==> config.mk <==
export PLATFORM = asap7
export DESIGN_NAME = hazard_fwd_unit
export DESIGN_NICKNAME = d
export VERILOG_FILES = /design/src/rtl/cpu_pkg.sv /design/src/rtl/fwd_mux.sv /design/src/rtl/hazard_fwd_unit.sv
export SDC_FILE = /design/constraint.sdc
export NUM_CORES = 1
export LEC_CHECK = 0
export ABC_AREA = 1
export BUFFER_PORTS_ARGS = -buffer_cell BUFx2_ASAP7_75t_R
export CORE_ASPECT_RATIO = 1.1
export CORE_UTILIZATION = 50
export CORNER = TC
export CTS_CLUSTER_DIAMETER = 8
export DETAILED_ROUTE_END_ITERATION = 6
export PLACE_DENSITY = 0.84
export SYNTH_ARGS = -nofsm -noshare
export SYNTH_HDL_FRONTEND = slang
export SYNTH_SLANG_ARGS = --single-unit
==> constraint.sdc <==
# times in ps, capacitances in fF
create_clock -name clk -period 710 [get_ports clk]
set_clock_uncertainty 20 [all_clocks]
set_input_delay 213 -clock clk [delete_from_list [all_inputs] [get_ports clk]]
set_output_delay 213 -clock clk [all_outputs]
set_load 0.5 [all_outputs]
==> src/rtl/cpu_pkg.sv <==
// Shared CPU pipeline definitions: hazard unit states, forwarding selectors
// and the architectural zero register.
package cpu_pkg;

  localparam logic [4:0] XZR = 5'd31;

  typedef enum logic [1:0] {
    IDLE,
    LD_STALL,
    BR_FLUSH
  } hz_state_t;

  typedef enum logic [1:0] {
    FWD_REG,
    FWD_MEM,
    FWD_WB
  } fwd_sel_t;

  // The younger MEM result shadows the older WB result; XZR always reads as the RF value.
  function automatic fwd_sel_t fwd_select(
    input logic [4:0] src,
    input logic       reg_write_mem,
    input logic [4:0] rd_mem,
    input logic       reg_write_wb,
    input logic [4:0] rd_wb
  );
    if (reg_write_mem && (rd_mem == src) && (rd_mem != XZR)) return FWD_MEM;
    if (reg_write_wb && (rd_wb == src) && (rd_wb != XZR)) return FWD_WB;
    return FWD_REG;
  endfunction

endpackage

==> src/rtl/fwd_mux.sv <==
// Operand forwarding mux for one ALU source: picks MEM result, WB data or
// register-file read data.
module fwd_mux
  import cpu_pkg::*;
(
  input  logic [4:0]  src,
  input  logic [63:0] rf_data,
  input  logic        reg_write_mem,
  input  logic [4:0]  rd_mem,
  input  logic [63:0] alu_result_mem,
  input  logic        reg_write_wb,
  input  logic [4:0]  rd_wb,
  input  logic [63:0] wb_data,
  output logic [63:0] fwd_data
);

  fwd_sel_t sel;

  assign sel = fwd_select(src, reg_write_mem, rd_mem, reg_write_wb, rd_wb);

  always_comb begin
    case (sel)
      FWD_MEM: fwd_data = alu_result_mem;
      FWD_WB:  fwd_data = wb_data;
      default: fwd_data = rf_data;
    endcase
  end

endmodule

==> src/rtl/hazard_fwd_unit.sv <==
// Hazard and forwarding unit: EX operand forwarding, one-bubble load-use
// stall, multi-cycle branch flush and saturating stall/flush statistics.
module hazard_fwd_unit
  import cpu_pkg::*;
#(
  parameter int FLUSH_CYCLES = 2,
  parameter int CNT_W        = 32
) (
  input  logic             clk,
  input  logic             reset,
  input  logic [4:0]       Rn_ex,
  input  logic [4:0]       Rm_ex,
  input  logic [63:0]      rd1_ex,
  input  logic [63:0]      rd2_ex,
  input  logic [4:0]       Rn_id,
  input  logic [4:0]       Rm_id,
  input  logic             MemRead_ex,
  input  logic [4:0]       Rd_ex,
  input  logic             RegWrite_mem,
  input  logic [4:0]       Rd_mem,
  input  logic [63:0]      alu_result_mem,
  input  logic             RegWrite_wb,
  input  logic [4:0]       Rd_for,
  input  logic [63:0]      wb_data,
  input  logic             BrTaken_mem,
  output logic [63:0]      fwd_a,
  output logic [63:0]      fwd_b,
  output logic             pc_write_en,
  output logic             ifid_write_en,
  output logic             idex_bubble,
  output logic             flush,
  output logic [CNT_W-1:0] stall_count,
  output logic [CNT_W-1:0] flush_count
);

  localparam logic [2:0] FLUSH_RELOAD = 3'(FLUSH_CYCLES - 1);

  hz_state_t  state, state_next;
  logic [2:0] flush_cnt, flush_cnt_next;
  logic       load_use;
  logic       br_accept;

  fwd_mux u_fwd_a (
    .src            (Rn_ex),
    .rf_data        (rd1_ex),
    .reg_write_mem  (RegWrite_mem),
    .rd_mem         (Rd_mem),
    .alu_result_mem (alu_result_mem),
    .reg_write_wb   (RegWrite_wb),
    .rd_wb          (Rd_for),
    .wb_data        (wb_data),
    .fwd_data       (fwd_a)
  );

  fwd_mux u_fwd_b (
    .src            (Rm_ex),
    .rf_data        (rd2_ex),
    .reg_write_mem  (RegWrite_mem),
    .rd_mem         (Rd_mem),
    .alu_result_mem (alu_result_mem),
    .reg_write_wb   (RegWrite_wb),
    .rd_wb          (Rd_for),
    .wb_data        (wb_data),
    .fwd_data       (fwd_b)
  );

  assign load_use  = MemRead_ex && (Rd_ex != XZR) && ((Rd_ex == Rn_id) || (Rd_ex == Rm_id));
  assign br_accept = BrTaken_mem && !reset;

  always_comb begin
    // NOTE: every output of this block gets a default first so no latch is inferred.
    state_next     = state;
    flush_cnt_next = flush_cnt;
    pc_write_en    = 1'b1;
    ifid_write_en  = 1'b1;
    idex_bubble    = 1'b0;
    flush          = 1'b0;
    if (!reset) begin
      case (state)
        IDLE, LD_STALL: begin
          // A taken branch squashes the instruction that would have caused the stall.
          if (BrTaken_mem) begin
            flush          = 1'b1;
            flush_cnt_next = FLUSH_RELOAD;
            state_next     = (FLUSH_CYCLES == 1) ? IDLE : BR_FLUSH;
          end else if ((state == IDLE) && load_use) begin
            pc_write_en   = 1'b0;
            ifid_write_en = 1'b0;
            idex_bubble   = 1'b1;
            state_next    = LD_STALL;
          end else begin
            state_next = IDLE;
          end
        end
        BR_FLUSH: begin
          flush = 1'b1;
          if (BrTaken_mem) begin
            flush_cnt_next = FLUSH_RELOAD;
          end else begin
            flush_cnt_next = flush_cnt - 3'd1;
            if (flush_cnt == 3'd1) state_next = IDLE;
          end
        end
        default: state_next = IDLE;
      endcase
    end
  end

  // NOTE: registered state uses non-blocking assignments so all flops update together.
  always_ff @(posedge clk) begin
    if (reset) begin
      state       <= IDLE;
      flush_cnt   <= '0;
      stall_count <= '0;
      flush_count <= '0;
    end else begin
      state     <= state_next;
      flush_cnt <= flush_cnt_next;
      if (idex_bubble && !(&stall_count)) stall_count <= stall_count + 1'b1;
      if (br_accept && !(&flush_count))   flush_count <= flush_count + 1'b1;
    end
  end

endmodule
==> asap7_excerpts/config.mk <==
# Excerpt of asap7/config.mk
# The design's config.mk overrides what is set with ?=.
export DONT_USE_CELLS          = *x1p*_ASAP7* *xp*_ASAP7*
export DONT_USE_CELLS          += SDF* ICG*
export PLACE_DENSITY ?= 0.60
export MIN_ROUTING_LAYER       ?= M2
export MIN_CLK_ROUTING_LAYER   ?= M4
export MAX_ROUTING_LAYER       ?= M7
==> asap7_excerpts/tech.lef <==
# Excerpt of asap7/lef/asap7_tech_1x_201209.lef
LAYER M1
  TYPE ROUTING ;
  DIRECTION VERTICAL ;
  PITCH 0.036 ;
  WIDTH 0.018 ;
END M1
LAYER M2
  TYPE ROUTING ;
  DIRECTION HORIZONTAL ;
  WIDTH 0.018 ;
  PITCH 0.045 0.036 ;
END M2
LAYER M3
  TYPE ROUTING ;
  DIRECTION VERTICAL ;
  PITCH 0.036 ;
  WIDTH 0.018 ;
END M3
LAYER M4
  TYPE ROUTING ;
  DIRECTION HORIZONTAL ;
  PITCH 0.048 ;
  WIDTH 0.024 ;
END M4
LAYER M5
  TYPE ROUTING ;
  DIRECTION VERTICAL ;
  PITCH 0.048 ;
  WIDTH 0.024 ;
END M5
LAYER M6
  TYPE ROUTING ;
  DIRECTION HORIZONTAL ;
  PITCH 0.064 ;
  WIDTH 0.032 ;
END M6
LAYER M7
  TYPE ROUTING ;
  DIRECTION VERTICAL ;
  PITCH 0.064 ;
  WIDTH 0.032 ;
  TYPE ROUTING ;
  DIRECTION VERTICAL ;
END M7
# Excerpt of asap7/lef/asap7sc7p5t_28_R_1x_220121a.lef
SITE asap7sc7p5t
  CLASS CORE ;
  SIZE 0.054 BY 0.270 ;
END asap7sc7p5t
==> asap7_excerpts/setRC.tcl <==
# Excerpt of asap7/setRC.tcl
# kohm/um and fF/um, for estimates until the routed wires are extracted.
set_layer_rc -layer M2 -resistance 4.62311E-02 -capacitance 1.84542E-01
set_layer_rc -layer M3 -resistance 3.63251E-02 -capacitance 1.53955E-01
set_layer_rc -layer M4 -resistance 2.03083E-02 -capacitance 1.89434E-01
set_layer_rc -layer M5 -resistance 1.93005E-02 -capacitance 1.71593E-01
set_layer_rc -layer M6 -resistance 1.18619E-02 -capacitance 1.76146E-01
set_layer_rc -layer M7 -resistance 1.25311E-02 -capacitance 1.47030E-01
set_wire_rc -signal -resistance 3.23151E-02 -capacitance 1.73323E-01
set_wire_rc -clock -resistance 5.13971E-02 -capacitance 1.44549E-01
==> asap7_excerpts/cells.lib <==
/* Excerpt of the cell library that the flow read, with its values unchanged. It holds, for a
   selection of cell families, the type with the most instances after synthesis of run 1. It also
   covers part of the worst setup path after synthesis of run 1. Delay tables are given for some
   arcs of that path, cut to the rows and columns near its slews and loads. Of an arc's conditions,
   only those that set its delay on the path are kept. The other tables are samples, cut to their
   first index points. All files have the units and conditions of the first. Everything else is left
   out. */
/* asap7/lib/NLDM/asap7sc7p5t_AO_RVT_TT_nldm_211120.lib.gz */
library (asap7sc7p5t_AO_RVT_TT_nldm_211120) {
  delay_model : table_lookup;
  capacitive_load_unit (1,ff);
  leakage_power_unit : "1pW";
  time_unit : "1ps";
  voltage_unit : "1V";
  input_threshold_pct_fall : 50;
  input_threshold_pct_rise : 50;
  nom_temperature : 25;
  nom_voltage : 0.7;
  output_threshold_pct_fall : 50;
  output_threshold_pct_rise : 50;
  slew_lower_threshold_pct_fall : 10;
  slew_lower_threshold_pct_rise : 10;
  slew_upper_threshold_pct_fall : 90;
  slew_upper_threshold_pct_rise : 90;
  operating_conditions (PVT_0P7V_25C) {
    process : 1;
    temperature : 25;
    voltage : 0.7;
  }
  lu_table_template (delay_template_7x7_x1) {
    variable_1 : input_net_transition;
    variable_2 : total_output_net_capacitance;
  }
  cell (AO22x1_ASAP7_75t_R) {
    area : 0.13122;
    pin (Y) {
      direction : output;
      function : "(A1 * A2) + (B1 * B2)";
      timing () {
        related_pin : "A1";
        timing_sense : positive_unate;
        timing_type : combinational;
        when : "(A2 * !B1 * B2)";
        cell_fall (delay_template_7x7_x1) {
          index_1 ("5, 10, 20");
          index_2 ("0.72, 1.44");
          values ( \
            "25.182, 28.4891", \
            "26.6004, 29.9114", \
            "29.2917, 32.5972" \
          );
        }
      }
    }
    pin (A1) {
      direction : input;
      capacitance : 0.373286;
    }
    pin (A2) {
      direction : input;
      capacitance : 0.408576;
    }
    pin (B1) {
      direction : input;
      capacitance : 0.396932;
    }
    pin (B2) {
      direction : input;
      capacitance : 0.423442;
    }
  }
  cell (AOI21x1_ASAP7_75t_R) {
    area : 0.11664;
    leakage_power () {
      value : 126.959;
    }
    pin (Y) {
      direction : output;
      function : "(!A1 * !B) + (!A2 * !B)";
    }
    pin (A1) {
      direction : input;
      capacitance : 1.11252;
    }
    pin (A2) {
      direction : input;
      capacitance : 0.963289;
    }
    pin (B) {
      direction : input;
      capacitance : 1.13437;
    }
  }
}
/* asap7/lib/NLDM/asap7sc7p5t_INVBUF_RVT_TT_nldm_220122.lib.gz */
library (asap7sc7p5t_INVBUF_RVT_TT_nldm_211120) {
  lu_table_template (delay_template_7x7_x1) {
    variable_1 : input_net_transition;
    variable_2 : total_output_net_capacitance;
  }
  cell (BUFx2_ASAP7_75t_R) {
    area : 0.0729;
    pin (Y) {
      direction : output;
      function : "A";
      timing () {
        related_pin : "A";
        timing_sense : positive_unate;
        timing_type : combinational;
        cell_fall (delay_template_7x7_x1) {
          index_1 ("20, 40, 80");
          index_2 ("5.76, 11.52");
          values ( \
            "32.0155, 41.7962", \
            "38.7057, 48.4234", \
            "48.1008, 57.9234" \
          );
        }
      }
    }
    pin (A) {
      direction : input;
      capacitance : 0.534279;
    }
  }
  cell (INVx1_ASAP7_75t_R) {
    area : 0.04374;
    leakage_power () {
      value : 51.1588;
    }
    pin (Y) {
      direction : output;
      function : "!A";
      timing () {
        related_pin : "A";
        timing_sense : negative_unate;
        timing_type : combinational;
        cell_fall (delay_template_7x7_x1) {
          index_1 ("5, 10");
          index_2 ("1.44, 2.88");
          values ( \
            "8.39622, 13.0781", \
            "10.1596, 14.8368" \
          );
        }
      }
    }
    pin (A) {
      direction : input;
      capacitance : 0.619928;
    }
  }
}
/* asap7/lib/NLDM/asap7sc7p5t_SEQ_RVT_TT_nldm_220123.lib */
library (asap7sc7p5t_SEQ_RVT_TT_nldm_220123) {
  power_lut_template (passive_power_template_7x1) {
    variable_1 : input_transition_time;
  }
  cell (DFFHQNx1_ASAP7_75t_R) {
    area : 0.2916;
    leakage_power () {
      value : 229.737;
    }
    pin (QN) {
      direction : output;
      function : "IQN";
    }
    pin (CLK) {
      direction : input;
      capacitance : 0.474736;
      internal_power () {
        when : "(!D * !QN)";
        fall_power (passive_power_template_7x1) {
          index_1 ("5, 10, 20");
          values ( \
            "0.573837, 0.570405, 0.564506" \
          );
        }
      }
    }
    pin (D) {
      direction : input;
      capacitance : 0.558822;
    }
    ff (IQN,IQNN) {
      clocked_on : "CLK";
      next_state : "!D";
    }
  }
}
/* asap7/lib/NLDM/asap7sc7p5t_SIMPLE_RVT_TT_nldm_211120.lib.gz */
library (asap7sc7p5t_SIMPLE_RVT_TT_nldm_211120) {
  lu_table_template (delay_template_7x7_x1) {
    variable_1 : input_net_transition;
    variable_2 : total_output_net_capacitance;
  }
  power_lut_template (power_template_7x7_x1) {
    variable_1 : input_transition_time;
    variable_2 : total_output_net_capacitance;
  }
  cell (NAND2x1_ASAP7_75t_R) {
    area : 0.08748;
    leakage_power () {
      value : 91.2355;
    }
    pin (Y) {
      direction : output;
      function : "(!A) + (!B)";
      timing () {
        related_pin : "A";
        timing_sense : negative_unate;
        timing_type : combinational;
        cell_fall (delay_template_7x7_x1) {
          index_1 ("20, 40");
          index_2 ("0.72, 1.44, 2.88");
          values ( \
            "10.6367, 13.1409, 17.5877", \
            "13.2224, 16.3091, 21.5071" \
          );
        }
      }
      timing () {
        related_pin : "B";
        timing_sense : negative_unate;
        timing_type : combinational;
        cell_rise (delay_template_7x7_x1) {
          index_1 ("20, 40");
          index_2 ("0.72, 1.44");
          values ( \
            "13.3084, 16.7799", \
            "17.7759, 22.5123" \
          );
        }
      }
      internal_power () {
        related_pin : "B";
        rise_power (power_template_7x7_x1) {
          index_1 ("5, 10");
          index_2 ("0.72, 1.44");
          values ( \
            "0.193895, 0.201608", \
            "0.186267, 0.19231" \
          );
        }
      }
    }
    pin (A) {
      direction : input;
      capacitance : 0.990183;
    }
    pin (B) {
      direction : input;
      capacitance : 0.990331;
    }
  }
  cell (NOR2x1_ASAP7_75t_R) {
    area : 0.08748;
    leakage_power () {
      value : 82.0628;
    }
    pin (Y) {
      direction : output;
      function : "(!A * !B)";
      timing () {
        related_pin : "B";
        timing_sense : negative_unate;
        timing_type : combinational;
        cell_fall (delay_template_7x7_x1) {
          index_1 ("20, 40, 80");
          index_2 ("5.76, 11.52");
          values ( \
            "29.299, 48.0189", \
            "36.3938, 55.0684", \
            "48.7026, 69.7167" \
          );
        }
      }
    }
    pin (A) {
      direction : input;
      capacitance : 1.00136;
    }
    pin (B) {
      direction : input;
      capacitance : 1.01718;
    }
  }
  cell (OR4x1_ASAP7_75t_R) {
    area : 0.10206;
    pin (Y) {
      direction : output;
      function : "(A) + (B) + (C) + (D)";
      timing () {
        related_pin : "A";
        timing_sense : positive_unate;
        timing_type : combinational;
        cell_fall (delay_template_7x7_x1) {
          index_1 ("10, 20, 40");
          index_2 ("1.44, 2.88");
          values ( \
            "36.6141, 43.2247", \
            "38.9533, 45.5377", \
            "44.657, 51.1899" \
          );
        }
      }
    }
    pin (A) {
      direction : input;
      capacitance : 0.596175;
    }
    pin (B) {
      direction : input;
      capacitance : 0.551855;
    }
    pin (C) {
      direction : input;
      capacitance : 0.547777;
    }
    pin (D) {
      direction : input;
      capacitance : 0.567232;
    }
  }
}
# == Cells and area after synthesis of run 1, for the excerpt's cell types ==
# synth_cell_usage
cell,n,area_um2
NAND2x1,322,28.169
INVx1,148,6.474
AOI21x1,143,16.680
NOR2x1,107,9.360
DFFHQNx1,69,20.120
BUFx2,54,3.937
AO22x1,2,0.262
OR4x1,2,0.204
types not in the excerpt (27),397,51.832
all cells,1244,137.037

# == Cell delays on the worst setup path before layout of run 1 ==
# Ideal clock, no wire load.
# synth_launch
path_kind,in2out
port_arrival_ps,213.0
# synth_path_arcs
cell,arc,edge_in_out,input_slew_ps,load_cap_fF,arc_delay_ps,out_arrival_ps
INVx1,A->Y,rise->fall,0.0,2.65,10.6,223.6
AO22x1,A1->Y,fall->fall,19.1,0.59,28.5,252.0
OR4x1,A->Y,fall->fall,10.5,1.55,37.2,289.3
NOR2x1,B->Y,fall->rise,19.9,2.03,18.2,307.5
NOR2x1,B->Y,rise->fall,24.1,7.17,35.3,342.8
BUFx2,A->Y,fall->fall,53.4,9.90,48.9,391.6
NAND2x1,B->Y,fall->rise,38.0,0.99,19.1,410.7
NAND2x1,A->Y,rise->fall,20.4,0.50,9.9,420.6
# synth_capture
arrival_ps,420.6
required_time_ps,477.0
path_slack_ps,56.4

==> results of run 1 <==
how the worst min path moves through the flow:
stage                                 startpoint                      endpoint  slack, ps  depth (start not counted)
floorplan           flush_count[10]$_SDFFE_PP0P_  flush_count[10]$_SDFFE_PP0P_         36                          1
global placement    flush_count[10]$_SDFFE_PP0P_  flush_count[10]$_SDFFE_PP0P_         38                          1
detailed placement  flush_count[10]$_SDFFE_PP0P_  flush_count[10]$_SDFFE_PP0P_         39                          1
CTS                 flush_count[10]$_SDFFE_PP0P_  flush_count[10]$_SDFFE_PP0P_         39                          1
global route        flush_count[11]$_SDFFE_PP0P_  flush_count[11]$_SDFFE_PP0P_         41                          1
finish              flush_count[24]$_SDFFE_PP0P_  flush_count[24]$_SDFFE_PP0P_         40                          1
power by group through the flow:
stage                     sequential [W]  combinational, W   clock, W
after global placement          0.000122          0.000141          0
after global routing            0.000117          0.000151  0.0000913
after CTS                       0.000117          0.000142  0.0000877
after floorplan                 0.000122         0.0000724          0
after detailed placement        0.000122          0.000142          0
final                           0.000117          0.000145  0.0000874
cell usage in the layout, fill, tap and decap left out, types with 33 or more instances in the layout:
cell type,count
NOR3x1,61
AOI21x1,143
XOR2x2,33
AND2x2,49
NOR2x1,105
AOI22x1,46
NAND2x1,322
OAI21x1,51
DFFHQNx1,69
INVx1,146
BUFx2,494
flip-flops by register name, indices dropped and copies added (netlist names):
name and flops:
state 2, flush_cnt 3, flush_count 32, stall_count 32
layer usage:
| metal | routed length, um | up-vias | global-route usage [%] |
|---|---|---|---|
| M7 | 0 | - | 0 |
| M6 | 0 | 2 | 0 |
| M5 | 380 | 4 | 6.603 |
| M4 | 665 | 297 | 6.905 |
| M3 | 1905 | 1033 | 28.13 |
| M2 | 1374 | 6543 | 30.38 |
| M1 | - | 4920 | - |
critical path, stage by stage:
cell and delay, ps:
BUFx2 18, INVx2 11, AO22x1 27, OR4x1 44, BUFx6f 24, BUFx12f 21
NOR3x2 26, AOI21x1 16, NAND2x1 14, BUFx2 20
area by class of cell:
class                      count  area share, %
tap                          128          2.063
clock inverter                 4         0.1934
multi-input combinational    947          58.74
timing repair buffer         540          23.00
clock buffer                  12         0.8300
inverter                     162          4.053
sequential                    69          11.12
stage by stage:
step / power [W] / util [%] / cells / hold slack [ps] / setup TNS [ps]
after floorplan: 0.0001947 / - / 1244 / 35.60 / 0
after global placement: 0.0002631 / 65.07 / 1845 / 38.09 / 0
after detailed placement: 0.0002641 / 65.07 / 1845 / 38.87 / -0.9232
after CTS: 0.0003473 / 65.78 / 1861 / 39.03 / 0
after global routing: 0.0003600 / 66.63 / 1862 / 41.08 / -17.92
final: 0.0003499 / 66.63 / 1862 / 39.69 / -36.89
logic make-up (layout without fill, tap and decap cells):
kind of cell | Yosys count | in the layout | share of synthesized area (%)
and+or+nand+nor | 633 | 633 | 47.07
AOI/OAI and AO/OA | 266 | 266 | 23.41
buffers and inverters | 228 | 718 | 9.182
DFF | 69 | 69 | 14.68
xor gates and xnor gates | 48 | 48 | 5.660
what timing repair did:
action / in CTS / in global routing
gates resized for setup: 1 / 25
setup buffers: 0 / 1
endpoints found under the setup margin: 1 / 43
pin swaps: 0 / 4
==> metrics.yaml, run 1 <==
cap_violations: 0
final_area_um2: 180.9
seq_area_um2: 20.12
synth_fp_nets: 1541
max_freq_ghz: 1.396
start_util_pct: 50.47
start_kind: "input port"
crit_path_end: "fwd_b[25]"
ios: 493
outcome: "finished, violations left"
hold_buffers: 0
rr_endpoint: "flush_count[20]$_SDFFE_PP0P_"
min_period_over_period_pct: 100.9
dp_hpwl_mm: 3.764
drive_above_1_share_pct: 41.18
p_int_w: 0.0002268
cts_made_buffers: 9
violations: "negative setup slack"
hold_class: "flip-flop to flip-flop"
final_nets: 2026
cts_root_buf: "BUFx4"
clk_pin_slew_ps: 22
dr.pass1.iters: 4
pwr-share-comb_pct: 41.5
place_area_um2: 176.7
cts_buffer_depth: 2
syn_inst: 1244
die_w_um: 17.78
cp-end-kind: "primary output"
port_buffers: 492
yosysTopAreaCell: "NAND2x1"
num_antenna_cells: 0
clock_sinks: 69
synthTopCellsByCount: "NAND2x1 (322), INVx1 (148), AOI21x1 (143), NOR2x1 (107), NOR3x1 (75)"
globalplace.congestion: 0.6352
ys_ff_latch: 69
critical_path_required_ps: 477
cts_tree: "done"
switchingPower_w: 0.0001230
multiInputGateArea_um2: 106.3
switching_share_pct: 35.14
worstPathArrival_ps: 483
die_y_um: 19.36
r2r_slack_ps: 302
rr_worst_depth: 9
ir_worst_vdd_v: 0.0007435
clock_latency_ps: 65
postRouteAntennaNets: 0
overflow: 0
rsz0062_at_grt: "true"
grt_max_degree: 41
wl_per_cell_um: 2.324
synth_area_um2: 137.0
avgViaCountPerCell: 6.874
track_usage_pct: 14.68
layout_min_cycle_time_ps: 716.2
grt_pass1_vias: 12207
drt-total-wl_mm: 4.327
ys_warn_count: 1
power.share.clock_pct: 25.0
num_vias: 12799
syn_avg_cell_area_um2: 0.1102
grt_pass1_wl_mm: 6.437
slew_headroom_pct: 41.42
drc: 0
synth_flop_cell: "DFFHQNx1"
finalWorstSetupSlack_ps: -6.206
crit_start: "Rd_mem[4]"
seqPwrFrac_pct: 33.6
yosys.cell_count.top_type: "NAND2x1"
rr_startpoint: "flush_count[10]$_SDFFE_PP0P_"
synth_top_area_share_pct: 20.56
area_growth_pct: 32.04
setup_viol: 13
nFillCells: 1422
fp-row-count: 64
crit_fanout: 30
p_per_area_mw_per_mm2: 1934
tightest_slew_ps: 187.5
leakagePower_nw: 156.5
finalMaxSlewViolations: 0
synth_cell_types: 35
yosysSeqAreaShare_pct: 14.68
dp_slack_ps: -0.9232
drtIter0Drc: 137
finalHoldViolCount: 0
async_flop_share_pct: 0
synth.area.top_cells: "NAND2x1 (21%), DFFHQNx1 (15%), AOI21x1 (12%)"
coreArea_um2: 271.5
dieArea_um2: 344.3
htreeDepth: 3
criticalPathCategory: "input port to primary output"
Note: power is estimated with default switching activity, not from simulation.
==> run 2, diff against run 1 <==
--- a/config.mk
+++ b/config.mk
@@ -7,12 +7,13 @@
 export LEC_CHECK = 0
 export ABC_AREA = 1
 export BUFFER_PORTS_ARGS = -buffer_cell BUFx2_ASAP7_75t_R
-export CORE_ASPECT_RATIO = 1.1
+export CORE_ASPECT_RATIO = 2
 export CORE_UTILIZATION = 50
 export CORNER = TC
 export CTS_CLUSTER_DIAMETER = 8
 export DETAILED_ROUTE_END_ITERATION = 6
 export PLACE_DENSITY = 0.84
+export SKIP_LAST_GASP = 1
 export SYNTH_ARGS = -nofsm -noshare
 export SYNTH_HDL_FRONTEND = slang
 export SYNTH_SLANG_ARGS = --single-unit
==> run 2 against run 1 <==
  * Setup slack got worse by 2.0 ps
  * Final cell count is 2.5% higher
  * Register-to-register slack improved by 5 ps
  * Global-route usage increased by 0.98 points
  * First-iteration DRC count rose by 9.5%
  * The run still ends with negative setup slack unresolved
  * Clock-buffer cell count rose by 2
  * Via count rose by 0.65%
  * Sequential power is essentially flat
  * Combinational power hardly changed
  * Design area is essentially flat
  * Wire length up 6.2%
==> metrics.yaml, run 2 (same netlist as run 1, synthesis figures left out) <==
outcome: "finished, violations left"
violations: "negative setup slack"
track_usage_pct: 15.66
crit_fanout: 39
finalWorstSetupSlack_ps: -8.225
rr_startpoint: "flush_count[10]$_SDFFE_PP0P_"
routed-wl-m4_um: 840
clock_sinks: 69
drtIter0Drc: 150
layout_min_cycle_time_ps: 718.2
ios: 493
die_w_um: 13.71
reg_top3: "flush_count: 32 flops, stall_count: 32 flops, flush_cnt: 3 flops"
num_antenna_cells: 0
drt-total-wl_mm: 4.594
avgViaCountPerCell: 6.752
start_util_pct: 50.60
p_int_w: 0.0002454
dr.pass1.iters: 4
grt_max_degree: 41
switching_share_pct: 33.26
final_cell_mix: "BUFx2 (492), NAND2x1 (322), INVx1 (147)"
ir_worst_vdd_v: 0.0009926
cpPeakStageDelay_ps: 38
leakagePower_nw: 156.3
grt_pass1_vias: 12334
tightest_slew_ps: 212.4
area_growth_pct: 32.16
pwr-share-comb_pct: 39.0
num_vias: 12882
crit_path_frequent_cell: "BUFx2"
rsz0062_at_grt: "true"
start_kind: "input port"
criticalPathCategory: "input port to primary output"
cp-end-kind: "primary output"
cts_root_buf: "BUFx8"
final_common_cell: "BUFx2"
cts_made_buffers: 9
switchingPower_w: 0.0001224
fp-row-count: 86
overflow: 0
min_period_over_period_pct: 101.2
clk_pin_slew_ps: 16
postRouteAntennaNets: 0
grt_pass1_wl_mm: 6.781
stdcell_count: 1908
slew_headroom_pct: 33.63
crit_start: "Rm_ex[1]"
power.total_w: 0.0003679
htreeDepth: 3
die_y_um: 25.41
worstPathArrival_ps: 485
crit_path_end: "fwd_b[22]"
wl_m3_mm: 2.211
finalMaxSlewViolations: 0
cts_tree: "done"
finalSetupTns_ps: -18.80
hold_buffers: 0
slowest_stage: "OR4x1"
cap_violations: 0
setup_viol: 5
cts_setup_buffers: 0
drt-m2-wl_mm: 1.300
drc: 0
cts_buffer_depth: 2
rr_worst_depth: 9
power.share.clock_pct: 28.7
critical_path_required_ps: 477
max_freq_ghz: 1.392
dp_hpwl_mm: 3.995
dieArea_um2: 348.3
port_buffers: 492
crit_chain: "BUFx2 -> INVx1 -> AO22x1 -> OR4x1 -> BUFx3 -> BUFx12f -> NOR3x1 -> AOI21x1 -> NAND2x1 -> BUFx2"
nFillCells: 1457
coreArea_um2: 270.8
hold_path_depth: 1
r2r_slack_ps: 308
globalplace.congestion: 0.6437
wl_per_cell_um: 2.408
worst_hold_slack_ps: 39.37
clock_latency_ps: 55
seqPwrFrac_pct: 32.2
finalHoldViolCount: 0
p_per_area_mw_per_mm2: 2031
drive_above_1_share_pct: 40.55
final_nets: 2028
hold_class: "flip-flop to flip-flop"
place_inst: 1892
rr_endpoint: "flush_count[26]$_SDFFE_PP0P_"
==> run 2: changes by cell type in the layout (fill, tap and decap cells not counted), sizes merged <==
cell / before / now
BUF: 552 / 556
INV: 166 / 164
==> run 2: worst min-delay path by stage <==
stage	startpoint	endpoint	slack (ps)
floorplan	flush_count[10]$_SDFFE_PP0P_	flush_count[10]$_SDFFE_PP0P_	36
global placement	flush_count[10]$_SDFFE_PP0P_	flush_count[10]$_SDFFE_PP0P_	38
detailed placement	flush_count[24]$_SDFFE_PP0P_	flush_count[24]$_SDFFE_PP0P_	39
CTS	flush_count[10]$_SDFFE_PP0P_	flush_count[10]$_SDFFE_PP0P_	40
global route	flush_count[24]$_SDFFE_PP0P_	flush_count[24]$_SDFFE_PP0P_	42
finish	flush_count[10]$_SDFFE_PP0P_	flush_count[10]$_SDFFE_PP0P_	39
==> run 2: per-layer routing <==
| metal | up-vias | track usage [%] | part of all wire [%] |
|---|---|---|---|
| M7 | - | 0 | 0 |
| M6 | 0 | 0 | 0 |
| M5 | 0 | 5.421 | 5.3 |
| M4 | 200 | 10.03 | 18 |
| M3 | 1099 | 32.31 | 48 |
| M2 | 6648 | 28.69 | 28 |
| M1 | 4935 | - | - |
==> run 2: cell type report <==
type,count,area [um2],share of cell area (%)
multi-input cells,947,104.8,57.85
clock buffers,14,2.245,1.240
inverters,162,7.319,4.041
repair buffers,542,41.49,22.91
flip-flops and latches,69,20.12,11.11
well taps,172,5.016,2.769
clock inverters,2,0.1458,0.08050
==> run 2: timing repair <==
item,4_1_cts,5_1_grt
resized for setup,1,11
pin swaps,0,2
setup endpoints to repair,2,119
==> run 2: power groups by stage <==
stage                     Sequential (W)  Clock [W]  Combinational, W
final                           0.000119   0.000106          0.000144
after CTS                       0.000119   0.000106          0.000142
after floorplan                 0.000122          0         0.0000724
after global placement          0.000122          0          0.000141
after global routing            0.000119   0.000110          0.000149
after detailed placement        0.000122          0          0.000142
==> run 2: critical path, delay by kind of cell <==
family / cells / cell delay, ps
AOI/OAI and AO/OA: 2 / 47
buffers and inverters: 5 / 94
and+or+nand+nor: 3 / 86
==> run 2: through the flow <==
| step | util (%) | setup slack, ps | cell area [um2] |
|---|---|---|---|
| 6_report | 66.87 | -8.225 | 181.1 |
| 5_1_grt | 66.87 | -5.917 | 181.1 |
| 4_1_cts | 66.60 | 1.360 | 180.4 |
| 3_5_place_dp | 65.70 | -3.449 | 177.9 |
| 3_3_place_gp | 65.70 | -0.3967 | 177.9 |
| 2_1_floorplan | - | 56.38 | 137.0 |
